File: config.mk
export PLATFORM = asap7
export DESIGN_NAME = alu_core
export DESIGN_NICKNAME = d
export VERILOG_FILES = /design/src/rtl/alu_core.sv
export SDC_FILE = /design/constraint.sdc
export NUM_CORES = 1
export LEC_CHECK = 0
export ABC_AREA = 1
export BUFFER_PORTS_ARGS = -buffer_cell BUFx2_ASAP7_75t_R
export CORE_AREA = 1.2 1.2 19.9 20.1
export CORNER = TC
export CTS_BUF_LIST = BUFx8_ASAP7_75t_R
export DETAILED_ROUTE_END_ITERATION = 8
export DIE_AREA = 0 0 21.1 21.3
export PLACE_DENSITY = 0.47
export SETUP_SLACK_MARGIN = 5.0
export SLEW_MARGIN = 5
export SYNTH_ARGS = -nofsm -noshare
export SYNTH_HDL_FRONTEND = slang
export SYNTH_SLANG_ARGS = --single-unit
File: constraint.sdc
# times in ps, capacitances in fF
create_clock -name clk -period 920 [get_ports clk]
set_input_delay 138 -clock clk [delete_from_list [all_inputs] [get_ports clk]]
set_output_delay 138 -clock clk [all_outputs]
set_load 1 [all_outputs]
File: src/rtl/alu_core.sv
// ---------------------------------------------------------------------------
// alu_core
//   Registered 32-bit integer ALU for the RV32I datapath. A single shared
//   33-bit adder serves ADD, SUB, SLT and SLTU; the logical ops, PASS-B and
//   XOR bypass it. The result and its status flags are captured together on
//   the rising clock edge, so the flags always describe the result they
//   accompany.
//
// Ports
//   clk         in   1   system clock, rising-edge active
//   rst_n       in   1   asynchronous active-low reset
//   SrcA        in  32   operand A
//   SrcB        in  32   operand B
//   ALUControl  in   3   operation select
//                        000 ADD, 001 SUB, 010 AND, 011 OR,
//                        100 PASS-B, 101 SLT, 110 XOR, 111 SLTU
//   ALUResult   out 32   registered result
//   Zero        out  1   registered, result == 0
//   Negative    out  1   registered, result bit 31
//   Carry       out  1   registered adder carry-out (ADD/SUB only)
//   Overflow    out  1   registered signed overflow (ADD/SUB only)
// ---------------------------------------------------------------------------
module alu_core (
  input  logic        clk,
  input  logic        rst_n,
  input  logic [31:0] SrcA,
  input  logic [31:0] SrcB,
  input  logic [2:0]  ALUControl,
  output logic [31:0] ALUResult,
  output logic        Zero,
  output logic        Negative,
  output logic        Carry,
  output logic        Overflow
);

  logic        subMode;
  logic [31:0] bOperand;
  logic [32:0] adderOut;
  logic [31:0] adderSum;
  logic        adderCarry;
  logic        adderOverflow;
  logic        lessSigned;
  logic        lessUnsigned;

  logic [31:0] nextResult;
  logic        nextCarry;
  logic        nextOverflow;

  // The shared adder runs in subtract mode (B inverted, carry-in of one) for
  // SUB and both compares. Overflow is judged against the operand actually
  // fed into the adder, which covers the add and subtract rules with one
  // expression: same-sign inputs producing an opposite-sign sum.
  always_comb begin
    subMode       = (ALUControl == 3'b001) || (ALUControl == 3'b101) ||
                    (ALUControl == 3'b111);
    bOperand      = subMode ? ~SrcB : SrcB;
    adderOut      = {1'b0, SrcA} + {1'b0, bOperand} + {32'd0, subMode};
    adderSum      = adderOut[31:0];
    adderCarry    = adderOut[32];
    adderOverflow = (SrcA[31] == bOperand[31]) && (adderSum[31] != SrcA[31]);
    lessSigned    = adderSum[31] ^ adderOverflow;
    lessUnsigned  = ~adderCarry;
  end

  // Result select. Carry and overflow only carry meaning for the plain
  // arithmetic ops; the compares use the adder internally but report zero
  // flags so branch logic never sees stale arithmetic status.
  always_comb begin
    nextResult   = 32'd0;
    nextCarry    = 1'b0;
    nextOverflow = 1'b0;
    unique case (ALUControl)
      3'b000: begin
        nextResult   = adderSum;
        nextCarry    = adderCarry;
        nextOverflow = adderOverflow;
      end
      3'b001: begin
        nextResult   = adderSum;
        nextCarry    = adderCarry;
        nextOverflow = adderOverflow;
      end
      3'b010:  nextResult = SrcA & SrcB;
      3'b011:  nextResult = SrcA | SrcB;
      3'b100:  nextResult = SrcB;
      3'b101:  nextResult = {31'd0, lessSigned};
      3'b110:  nextResult = SrcA ^ SrcB;
      3'b111:  nextResult = {31'd0, lessUnsigned};
      default: nextResult = 32'd0;
    endcase
  end

  // Single register stage. Zero and Negative are derived from the value
  // being captured rather than the registered one, so they land on the same
  // edge as the result. Reset leaves a zero result, hence Zero set.
  always_ff @(posedge clk or negedge rst_n) begin
    if (!rst_n) begin
      ALUResult <= 32'd0;
      Zero      <= 1'b1;
      Negative  <= 1'b0;
      Carry     <= 1'b0;
      Overflow  <= 1'b0;
    end else begin
      ALUResult <= nextResult;
      Zero      <= (nextResult == 32'd0);
      Negative  <= nextResult[31];
      Carry     <= nextCarry;
      Overflow  <= nextOverflow;
    end
  end

endmodule

==> flow_summary.ini, run 1 <==
[status]
status = finished clean

[run]
maxCapViolCount = 0

[floorplanning]
ios = 105
die_w_um = 21.1
row_count = 69
coreArea_um2 = 347
initial_core_util_pct = 27.6
dieHeight_um = 21.3
die_area_um2 = 449

[synth]
async_flop_share_pct = 100
synth.distinct_cells = 37
syn-cell-area_um2 = 96.0
yosysWarnings = 1
synthCells = 912
synth_seq_area_share_pct = 13.8
ys_seq_elements = 35
post_synth.cell_area_avg_um2 = 0.105
synth_flop_cell = DFFASRHQNx1

[global_routing]
grt_pass1_vias = 7168
grt_usage_pct = 6.94
grt_max_degree = 36
grt_pass1_wl_um = 3890
overflow = 0

[setup_path]
worstSetupPathType = primary input to register
slowest_stage = BUFx6f
crit_arrival_ps = 603
crit_path_end_kind = register
cp_slowest_stage_delay_ps = 40
start_kind = primary input
critical_path.max_fanout = 34
crit_chain = BUFx2 -> INVx3 -> OAI21x1 -> BUFx6f -> OAI21x1 -> INVx1 -> FAx1 -> INVx1 -> NOR3x1 -> NAND2x1 -> AOI21x1 -> AOI21x1 -> NOR2x1 -> NAND2x1 -> OAI21x1 -> OR2x2 -> AOI21x1 -> NAND2x1 -> NOR2x1 -> NAND2x1 -> NOR2x1
crit_top_cell = NAND2x1
cp_data_required_time_ps = 952

[clock_tree]
cts.reportedPaths.clkPinSlew_ps = 15
cts_max_level = 2
post-cts-setup-buffer-count = 0
cts.path.max_buffers = 2
clock_sinks = 35
cts_hold_buf = 0
cts_tree = done
cts_resized = 0
root_buffer = BUFx8
cts_buffers = 5

[power]
ir_drop_v = 0.000619
switching_power_mw = 0.128
leakagePower_nw = 75.4
p_clk_share_pct = 14.3
netSwitchingFraction_pct = 49.5
powerDensity_nw_per_um2 = 2390
power_frac_comb_pct = 68.3
internal_power_mw = 0.130
p_seq_share_pct = 17.4

[layout]
final_common_cell = INVx1
register_area_um2 = 13.3
fillers = 1841
area_growth_pct = 12.7
final_area_um2 = 108
num_antenna_cells = 0
drive_gt1_share_pct = 28.2
fin_nets = 1108
layout_common_cells = INVx1, NAND2x1, NOR2x1
multi_input_area_um2 = 72.0

[placement]
dpl_cell_area_um2 = 107
dp_hpwl_um = 2170
io_buffers = 104
dpl_worst_slack_ps = 299
place_congestion = 0.559

[timing]
setup_violations = 0
finalWorstSetupSlack_ps = 349
fin_tns_setup_ps = 0
period_share_pct = 62.1
timing.fmax_mhz = 1750
worst_pin_slew_ps = 187
slew_headroom_pct = 41.6
slew_violations = 0
hold_viol_final = 0
rsz0062_at_grt = false
hold_ws_ps = 115
final.min_clock_period_ps = 571

[drt]
drc = 0
drt_iter0_markers = 147
finalWirelength_um = 2570
routedWlPerCell_um = 2.18
ant_nets = 0
routed-via-count = 7515
via_per_inst = 6.38
drtPass1Iterations = 4

[min_path]
worst_hold_path_type = primary input to async pin
==> cell usage after synthesis, types with 17 or more instances <==
cell type | count | area share (%)
DFFASRHQNx1 | 35 | 14
OA21x2 | 23 | 2.4
XOR2x2 | 42 | 7.0
NAND2x1 | 118 | 11
BUFx2 | 17 | 1.3
INVx1 | 178 | 8.1
AO21x1 | 39 | 3.6
AOI21x1 | 87 | 11
AND2x2 | 43 | 3.9
OR2x2 | 20 | 1.8
OAI21x1 | 78 | 9.5
NOR2x1 | 106 | 9.7
==> sequential cells by signal, indices dropped and copies added (netlist names) <==
signal,flops
ALUResult,32
Carry,1
Zero,1
Overflow,1
==> critical path, delay by kind of cell <==
family	cells	cell delay, ps
buffers and inverters	5	128
adder cells (fa/ha/maj)	1	37
AND/OR/NAND/NOR	9	165
AO/OA/AOI/OAI	6	117
==> how the worst max path moves through the flow <==
stage	slack [ps]	cells past startpoint	startpoint	to
global placement	302	21	ALUControl[1]	Zero
floorplan	343	21	ALUControl[1]	Zero
global route	329	20	ALUControl[1]	Zero
CTS	353	21	ALUControl[1]	Zero
detailed placement	299	21	ALUControl[1]	Zero
finish	349	21	ALUControl[1]	Zero
==> layer usage <==
metal,track usage (%),wire length [um]
M2,14.7,1030
M3,15.1,1310
M4,1.36,110
M5,2.37,122
M6,0,0
M7,0,0
==> layout make-up <==
type                    instances  share of cell area, %
multi-input cells             667                   66.6
inverters                     184                   7.53
flip-flops and latches         35                   12.3
clock buffers                   5                  0.809
repair buffers                110                   7.55
tie cells                      35                   1.41
well taps                     138                   3.72
clock inverters                 3                  0.135
==> per-stage QoR <==
step / total power [mW] / utilization [%] / std cells
2_1_floorplan: 0.190 / - / 946
3_3_place_gp: 0.224 / 30.9 / 1169
3_5_place_dp: 0.224 / 30.9 / 1169
4_1_cts: 0.262 / 31.2 / 1177
5_1_grt: 0.272 / 31.2 / 1177
6_report: 0.258 / 31.2 / 1177
==> kinds of logic (layout without fill, tap and decap cells) <==
group | Yosys count | in the layout | synth area share (%)
AND/OR/NAND/NOR | 338 | 338 | 32.9
other | 1 | 35 | 0.0456
flip-flops | 35 | 35 | 13.8
adder cells (fa/ha/maj) | 2 | 2 | 0.349
XOR/XNOR | 61 | 61 | 10.4
AO/OA/AOI/OAI | 266 | 266 | 31.4
buffers and inverters | 209 | 302 | 11.1
==> power groups by stage <==
| stage | logic, mW | clock network [mW] | registers [mW] |
|---|---|---|---|
| floorplan | 0.145 | 0 | 0.0455 |
| global placement | 0.178 | 0 | 0.0458 |
| detailed placement | 0.178 | 0 | 0.0458 |
| CTS | 0.179 | 0.0380 | 0.0450 |
| global route | 0.187 | 0.0398 | 0.0452 |
| finish | 0.177 | 0.0368 | 0.0449 |
(Power assumes the default switching activity.)
==> run 2, diff against run 1 <==
clock period = 590 ps   (was 920 ps; I/O delays follow)
==> flow_summary.ini, run 2 (synthesis gave the netlist of run 1 again) <==
[floorplanning]
dieHeight_um = 21.3
initial_core_util_pct = 27.6
coreArea_um2 = 347
die_area_um2 = 449
ios = 105
row_count = 69
die_w_um = 21.1

[timing]
period_share_pct = 85.0
final.min_clock_period_ps = 501
hold_viol_final = 0
slew_headroom_pct = 43.0
worst_pin_slew_ps = 182
hold_ws_ps = 64.4
setup_violations = 0
fin_tns_setup_ps = 0
timing.fmax_mhz = 1990
slew_violations = 0
rsz0062_at_grt = false

[clock_tree]
clock_sinks = 35
cts.reportedPaths.clkPinSlew_ps = 16
cts_resized = 0
cts_tree = done
cts.path.max_buffers = 2
post-cts-setup-buffer-count = 0
cts_max_level = 2
root_buffer = BUFx8
cts_buffers = 5
cts_hold_buf = 0

[setup_path]
cp_slowest_stage_delay_ps = 40
crit_path_end_kind = register
worstSetupPathType = primary input to register
crit_buf_inv = 5
critical_path.max_fanout = 19
critPathTopFamily = simple AND/OR/NAND/NOR gates
start_kind = primary input
crit_chain = BUFx2 -> INVx3 -> OAI21x1 -> BUFx6f -> XOR2x2 -> XOR2x2 -> INVx1 -> NAND2x2 -> OA21x2 -> OAI21x1 -> NAND2x1 -> NOR2x1 -> NAND2x1 -> NAND2x1 -> INVx1 -> NAND2x1 -> AOI21x1 -> NAND2x1 -> NOR2x1 -> NAND2x1 -> NOR2x1
crit_arrival_ps = 532
slowest_stage = XOR2x2
crit_top_cell = NAND2x1
cp_data_required_time_ps = 621

[placement]
dp_hpwl_um = 2210
place_congestion = 0.550
io_buffers = 104

[drt]
via_per_inst = 6.42
m3_length_um = 1320
finalWirelength_um = 2580
routedWlPerCell_um = 2.18
m2_length_um = 1030
drtPass1Iterations = 4
drt_iter0_markers = 111
wl_m4_um = 121
drc = 0
routed-via-count = 7601
ant_nets = 0

[power]
power_frac_comb_pct = 66.6
netSwitchingFraction_pct = 48.2
leakagePower_nw = 76.9
internal_power_mw = 0.215
p_seq_share_pct = 16.9
switching_power_mw = 0.200
p_clk_share_pct = 16.5
powerDensity_nw_per_um2 = 3800
ir_drop_v = 0.00110

[layout]
fin_nets = 1115
final_common_cell = INVx1
largest-register = ALUResult
drive_gt1_share_pct = 28.8
fillers = 1817
layout_common_cells = INVx1, NAND2x1, NOR2x1
largest_reg_flops = 32
num_antenna_cells = 0
area_growth_pct = 13.7

[global_routing]
grt_pass1_vias = 7194
grtUsagem4_pct = 1.40
grt_usage_pct = 6.97
grt_pass1_wl_um = 3940
grt_max_degree = 36
overflow = 0
use_m2_pct = 15.0
grt_busiest_layer = M3
grtUsagem3_pct = 15.0

[min_path]
worst_hold_path_type = primary input to async pin

[run]
maxCapViolCount = 0

[status]
status = finished clean
run 2: layout make-up:
| type | instances | area [um2] | area share, % |
|---|---|---|---|
| Clock inverter | 1 | 0.0437 | 0.0401 |
| Tie cell | 35 | 1.53 | 1.40 |
| Clock buffer | 7 | 1.22 | 1.12 |
| Tap cell | 138 | 4.02 | 3.69 |
| Multi-Input combinational cell | 667 | 72.0 | 66.0 |
| Inverter | 184 | 8.15 | 7.47 |
| Timing Repair Buffer | 117 | 8.84 | 8.10 |
| Sequential cell | 35 | 13.3 | 12.2 |
run 2: worst max path at each step:
stage / from / endpoint / slack, ps / depth (start not counted)
2_1_floorplan: ALUControl[1] / Zero / 63 / 21
3_3_place_gp: ALUControl[1] / Zero / 43 / 21
3_5_place_dp: ALUControl[1] / Zero / 41 / 21
4_1_cts: ALUControl[1] / Zero / 95 / 21
5_1_grt: ALUControl[1] / Zero / 73 / 21
6_report: ALUControl[1] / Zero / 89 / 21
run 2: power by group through the flow:
stage / combinational [mW] / clock (mW) / sequential, mW
3_3_place_gp: 0.279 / 0 / 0.0715
5_1_grt: 0.293 / 0.0728 / 0.0707
6_report: 0.276 / 0.0682 / 0.0701
2_1_floorplan: 0.226 / 0 / 0.0709
4_1_cts: 0.280 / 0.0701 / 0.0703
3_5_place_dp: 0.279 / 0 / 0.0715
run 2: through the flow:
stage          util, %  power (mW)  setup slack, ps  area, um2  cells
5_1_grt           31.4       0.436             72.5        109   1184
3_3_place_gp      31.1       0.351             43.1        108   1176
6_report          31.4       0.414             88.6        109   1184
4_1_cts           31.4       0.420             95.0        109   1184
3_5_place_dp      31.1       0.351             41.0        108   1176
2_1_floorplan        -       0.297             62.6       97.5    946
run 2: routing by layer:
layer  part of all wire (%)  up-vias
M2                       40     4186
M1                        -     3084
M4                      4.7       73
M7                        0        -
M5                      4.6        0
M3                       51      258
M6                        0        0
==> run 3, diff against run 2 <==
ABC_AREA = 0   (was 1)
CORE_AREA = 1.2 1.2 20.5 20.7   (was 1.2 1.2 19.9 20.1)
DIE_AREA = 0 0 21.7 21.9   (was 0 0 21.1 21.3)
PLACE_DENSITY = 0.49   (was 0.47)
clock period = 460 ps   (was 590 ps; I/O delays follow)
==> flow_summary.ini, run 3 <==
[status]
status = finished, violations left
violations = setup timing

[clock_tree]
root_buffer = BUFx8
cts_tree = done
cts.reportedPaths.clkPinSlew_ps = 17
cts.path.max_buffers = 2
cts_hold_buf = 0
cts_max_level = 2
clock_sinks = 35
cts_buffers = 5

[timing]
setup_violations = 3
finalWorstSetupSlack_ps = -56.5
fin_tns_setup_ps = -117
slew_violations = 0
final.min_clock_period_ps = 517
rsz0062_at_grt = true
hold_ws_ps = 45.3
slew_headroom_pct = 45.4
period_share_pct = 112
hold_viol_final = 0
timing.fmax_mhz = 1940
worst_pin_slew_ps = 175

[floorplanning]
initial_core_util_pct = 28.0
die_w_um = 21.7
die_area_um2 = 475
ios = 105
coreArea_um2 = 369
dieHeight_um = 21.9
row_count = 71

[drt]
wl_m4_um = 208
drt_iter0_markers = 226
drtPass1Iterations = 4
drc = 0
routedWlPerCell_um = 2.35
m3_length_um = 1540
m2_length_um = 1250
via_per_inst = 7.23
finalWirelength_um = 3130
routed-via-count = 9638
ant_nets = 0

[layout]
area_growth_pct = 27.7
final_area_um2 = 132
layout_common_cells = BUFx3, INVx1, BUFx2
fin_nets = 1260
largest_reg_flops = 32
largest-register = ALUResult
fillers = 1941
final_common_cell = BUFx3
drive_gt1_share_pct = 51.0
num_antenna_cells = 0
final_cells = 1333

[setup_path]
slowest_stage = OA211x2
cp_slowest_stage_delay_ps = 40
cp-startpoint = ALUControl[1]
worstSetupPathType = primary input to register
crit_top_cell = AND4x1
critical_path.max_fanout = 6
critPathCapture = Zero
cp_num_cells = 18
crit_arrival_ps = 550
crit_path_end_kind = register
critPathTopFamily = compound AO/OA/AOI/OAI gates
cp_data_required_time_ps = 493
crit_buf_inv = 3
crit_chain = BUFx12f -> INVx8 -> OA21x2 -> XNOR2x2 -> FAx1 -> BUFx6f -> AO21x1 -> AO221x1 -> AO21x2 -> AND4x1 -> OA31x2 -> OA211x2 -> AO21x2 -> XNOR2x2 -> OA211x2 -> AND4x1 -> AND4x1 -> AND5x2
start_kind = primary input

[synth]
yosysMostFrequentCell = INVx1
synth_flop_cell = DFFASRHQNx1
yosysTopAreaCellShare_pct = 12.9
post_synth.cell_area_avg_um2 = 0.114
syn-cell-area_um2 = 103
synth_seq_area_share_pct = 12.9
yosysWarnings = 1
synthTopCellsByCount = INVx1, AO21x1, AO32x1
async_flop_share_pct = 100
synth_area_leaders = DFFASRHQNx1, XNOR2x2, AO21x1
synthCells = 907
yosysTopAreaCell = DFFASRHQNx1
ys_seq_elements = 35
synth.distinct_cells = 49

[placement]
place_congestion = 0.571
io_buffers = 104
placed_cells = 1323
dpl_cell_area_um2 = 130
dp_hpwl_um = 2540

[power]
leakagePower_nw = 103
finalPower_mw = 0.607
ir_drop_v = 0.00129
powerDensity_nw_per_um2 = 4610

[global_routing]
grt_max_degree = 38
grt_usage_pct = 7.79
grt_pass1_wl_um = 4710
overflow = 0
grt_pass1_vias = 8663

[run]
maxCapViolCount = 0

[min_path]
worst_hold_path_type = primary input to async pin
==> run 3: cell count changes after synthesis, sizes merged, moves of 37 or more <==
cell	previous run	this run
AO21	39	97
AO32	8	68
AOI21	87	15
BUF	25	75
INV	184	109
NAND2	125	46
NOR2	113	34
OAI21	78	13
XNOR2	5	64
XOR2	56	19
==> run 3: kinds of logic after synthesis <==
| logic type | count (synthesis) | synth area share (%) |
|---|---|---|
| AO/OA/AOI/OAI | 316 | 36.5 |
| XOR/XNOR | 83 | 13.0 |
| adder cells (fa/ha/maj) | 28 | 3.63 |
| buffers and inverters | 184 | 10.5 |
| flip-flops | 35 | 12.9 |
| other | 1 | 0.0424 |
| AND/OR/NAND/NOR | 260 | 23.5 |
==> run 3: timing repair <==
| action | 4_1_cts | 5_1_grt |
|---|---|---|
| endpoints found under the setup margin | 8 | 5 |
| setup buffers | 0 | 2 |
| gates cloned | 0 | 0 |
| endpoints found under the hold margin | 0 | 0 |
| pin swaps | 12 | 4 |
| gates resized for setup | 13 | 1 |
==> run 3: worst min path at each step <==
stage | slack, ps | start | to | cells after the start
after floorplan | 42 | rst_n | Zero | 0
after global placement | 106 | rst_n | ALUResult[29] | 1
final | 45 | rst_n | ALUResult[29] | 1
after CTS | 46 | rst_n | ALUResult[29] | 1
after global routing | 49 | rst_n | ALUResult[29] | 1
after detailed placement | 107 | rst_n | ALUResult[29] | 1
==> run 3: power breakdown <==
part	switching [mW]	internal (mW)	total, mW
Combinational	0.199	0.235	0.435
Sequential	0.00357	0.0865	0.0901
Clock	0.0413	0.0408	0.0820
==> run 3: metrics by stage <==
step                      setup slack, ps  utilization (%)
after floorplan                      -177                -
after global placement               -127             35.2
after detailed placement             -135             35.2
after CTS                           -52.2             35.7
after global routing                -63.4             35.7
final                               -56.5             35.7
==> run 3: layout make-up <==
| type | instances | area [um2] | area share, % |
|---|---|---|---|
| inverter | 109 | 4.91 | 3.73 |
| tie | 35 | 1.53 | 1.16 |
| multi-input combinational | 687 | 79.1 | 60.1 |
| sequential | 35 | 13.3 | 10.1 |
| clock buffer | 5 | 0.875 | 0.664 |
| tap | 142 | 4.14 | 3.14 |
| clock inverter | 3 | 0.292 | 0.221 |
| timing repair buffer | 317 | 27.5 | 20.9 |
==> run 3: metal layers <==
metal,part of all wire (%),vias to the layer above,global-route usage [%]
M1,-,3788,-
M4,6.6,83,1.72
M3,49,446,16.0
M5,4.0,4,2.52
M6,0.13,0,0
M2,40,5317,17.5
M7,0,-,0
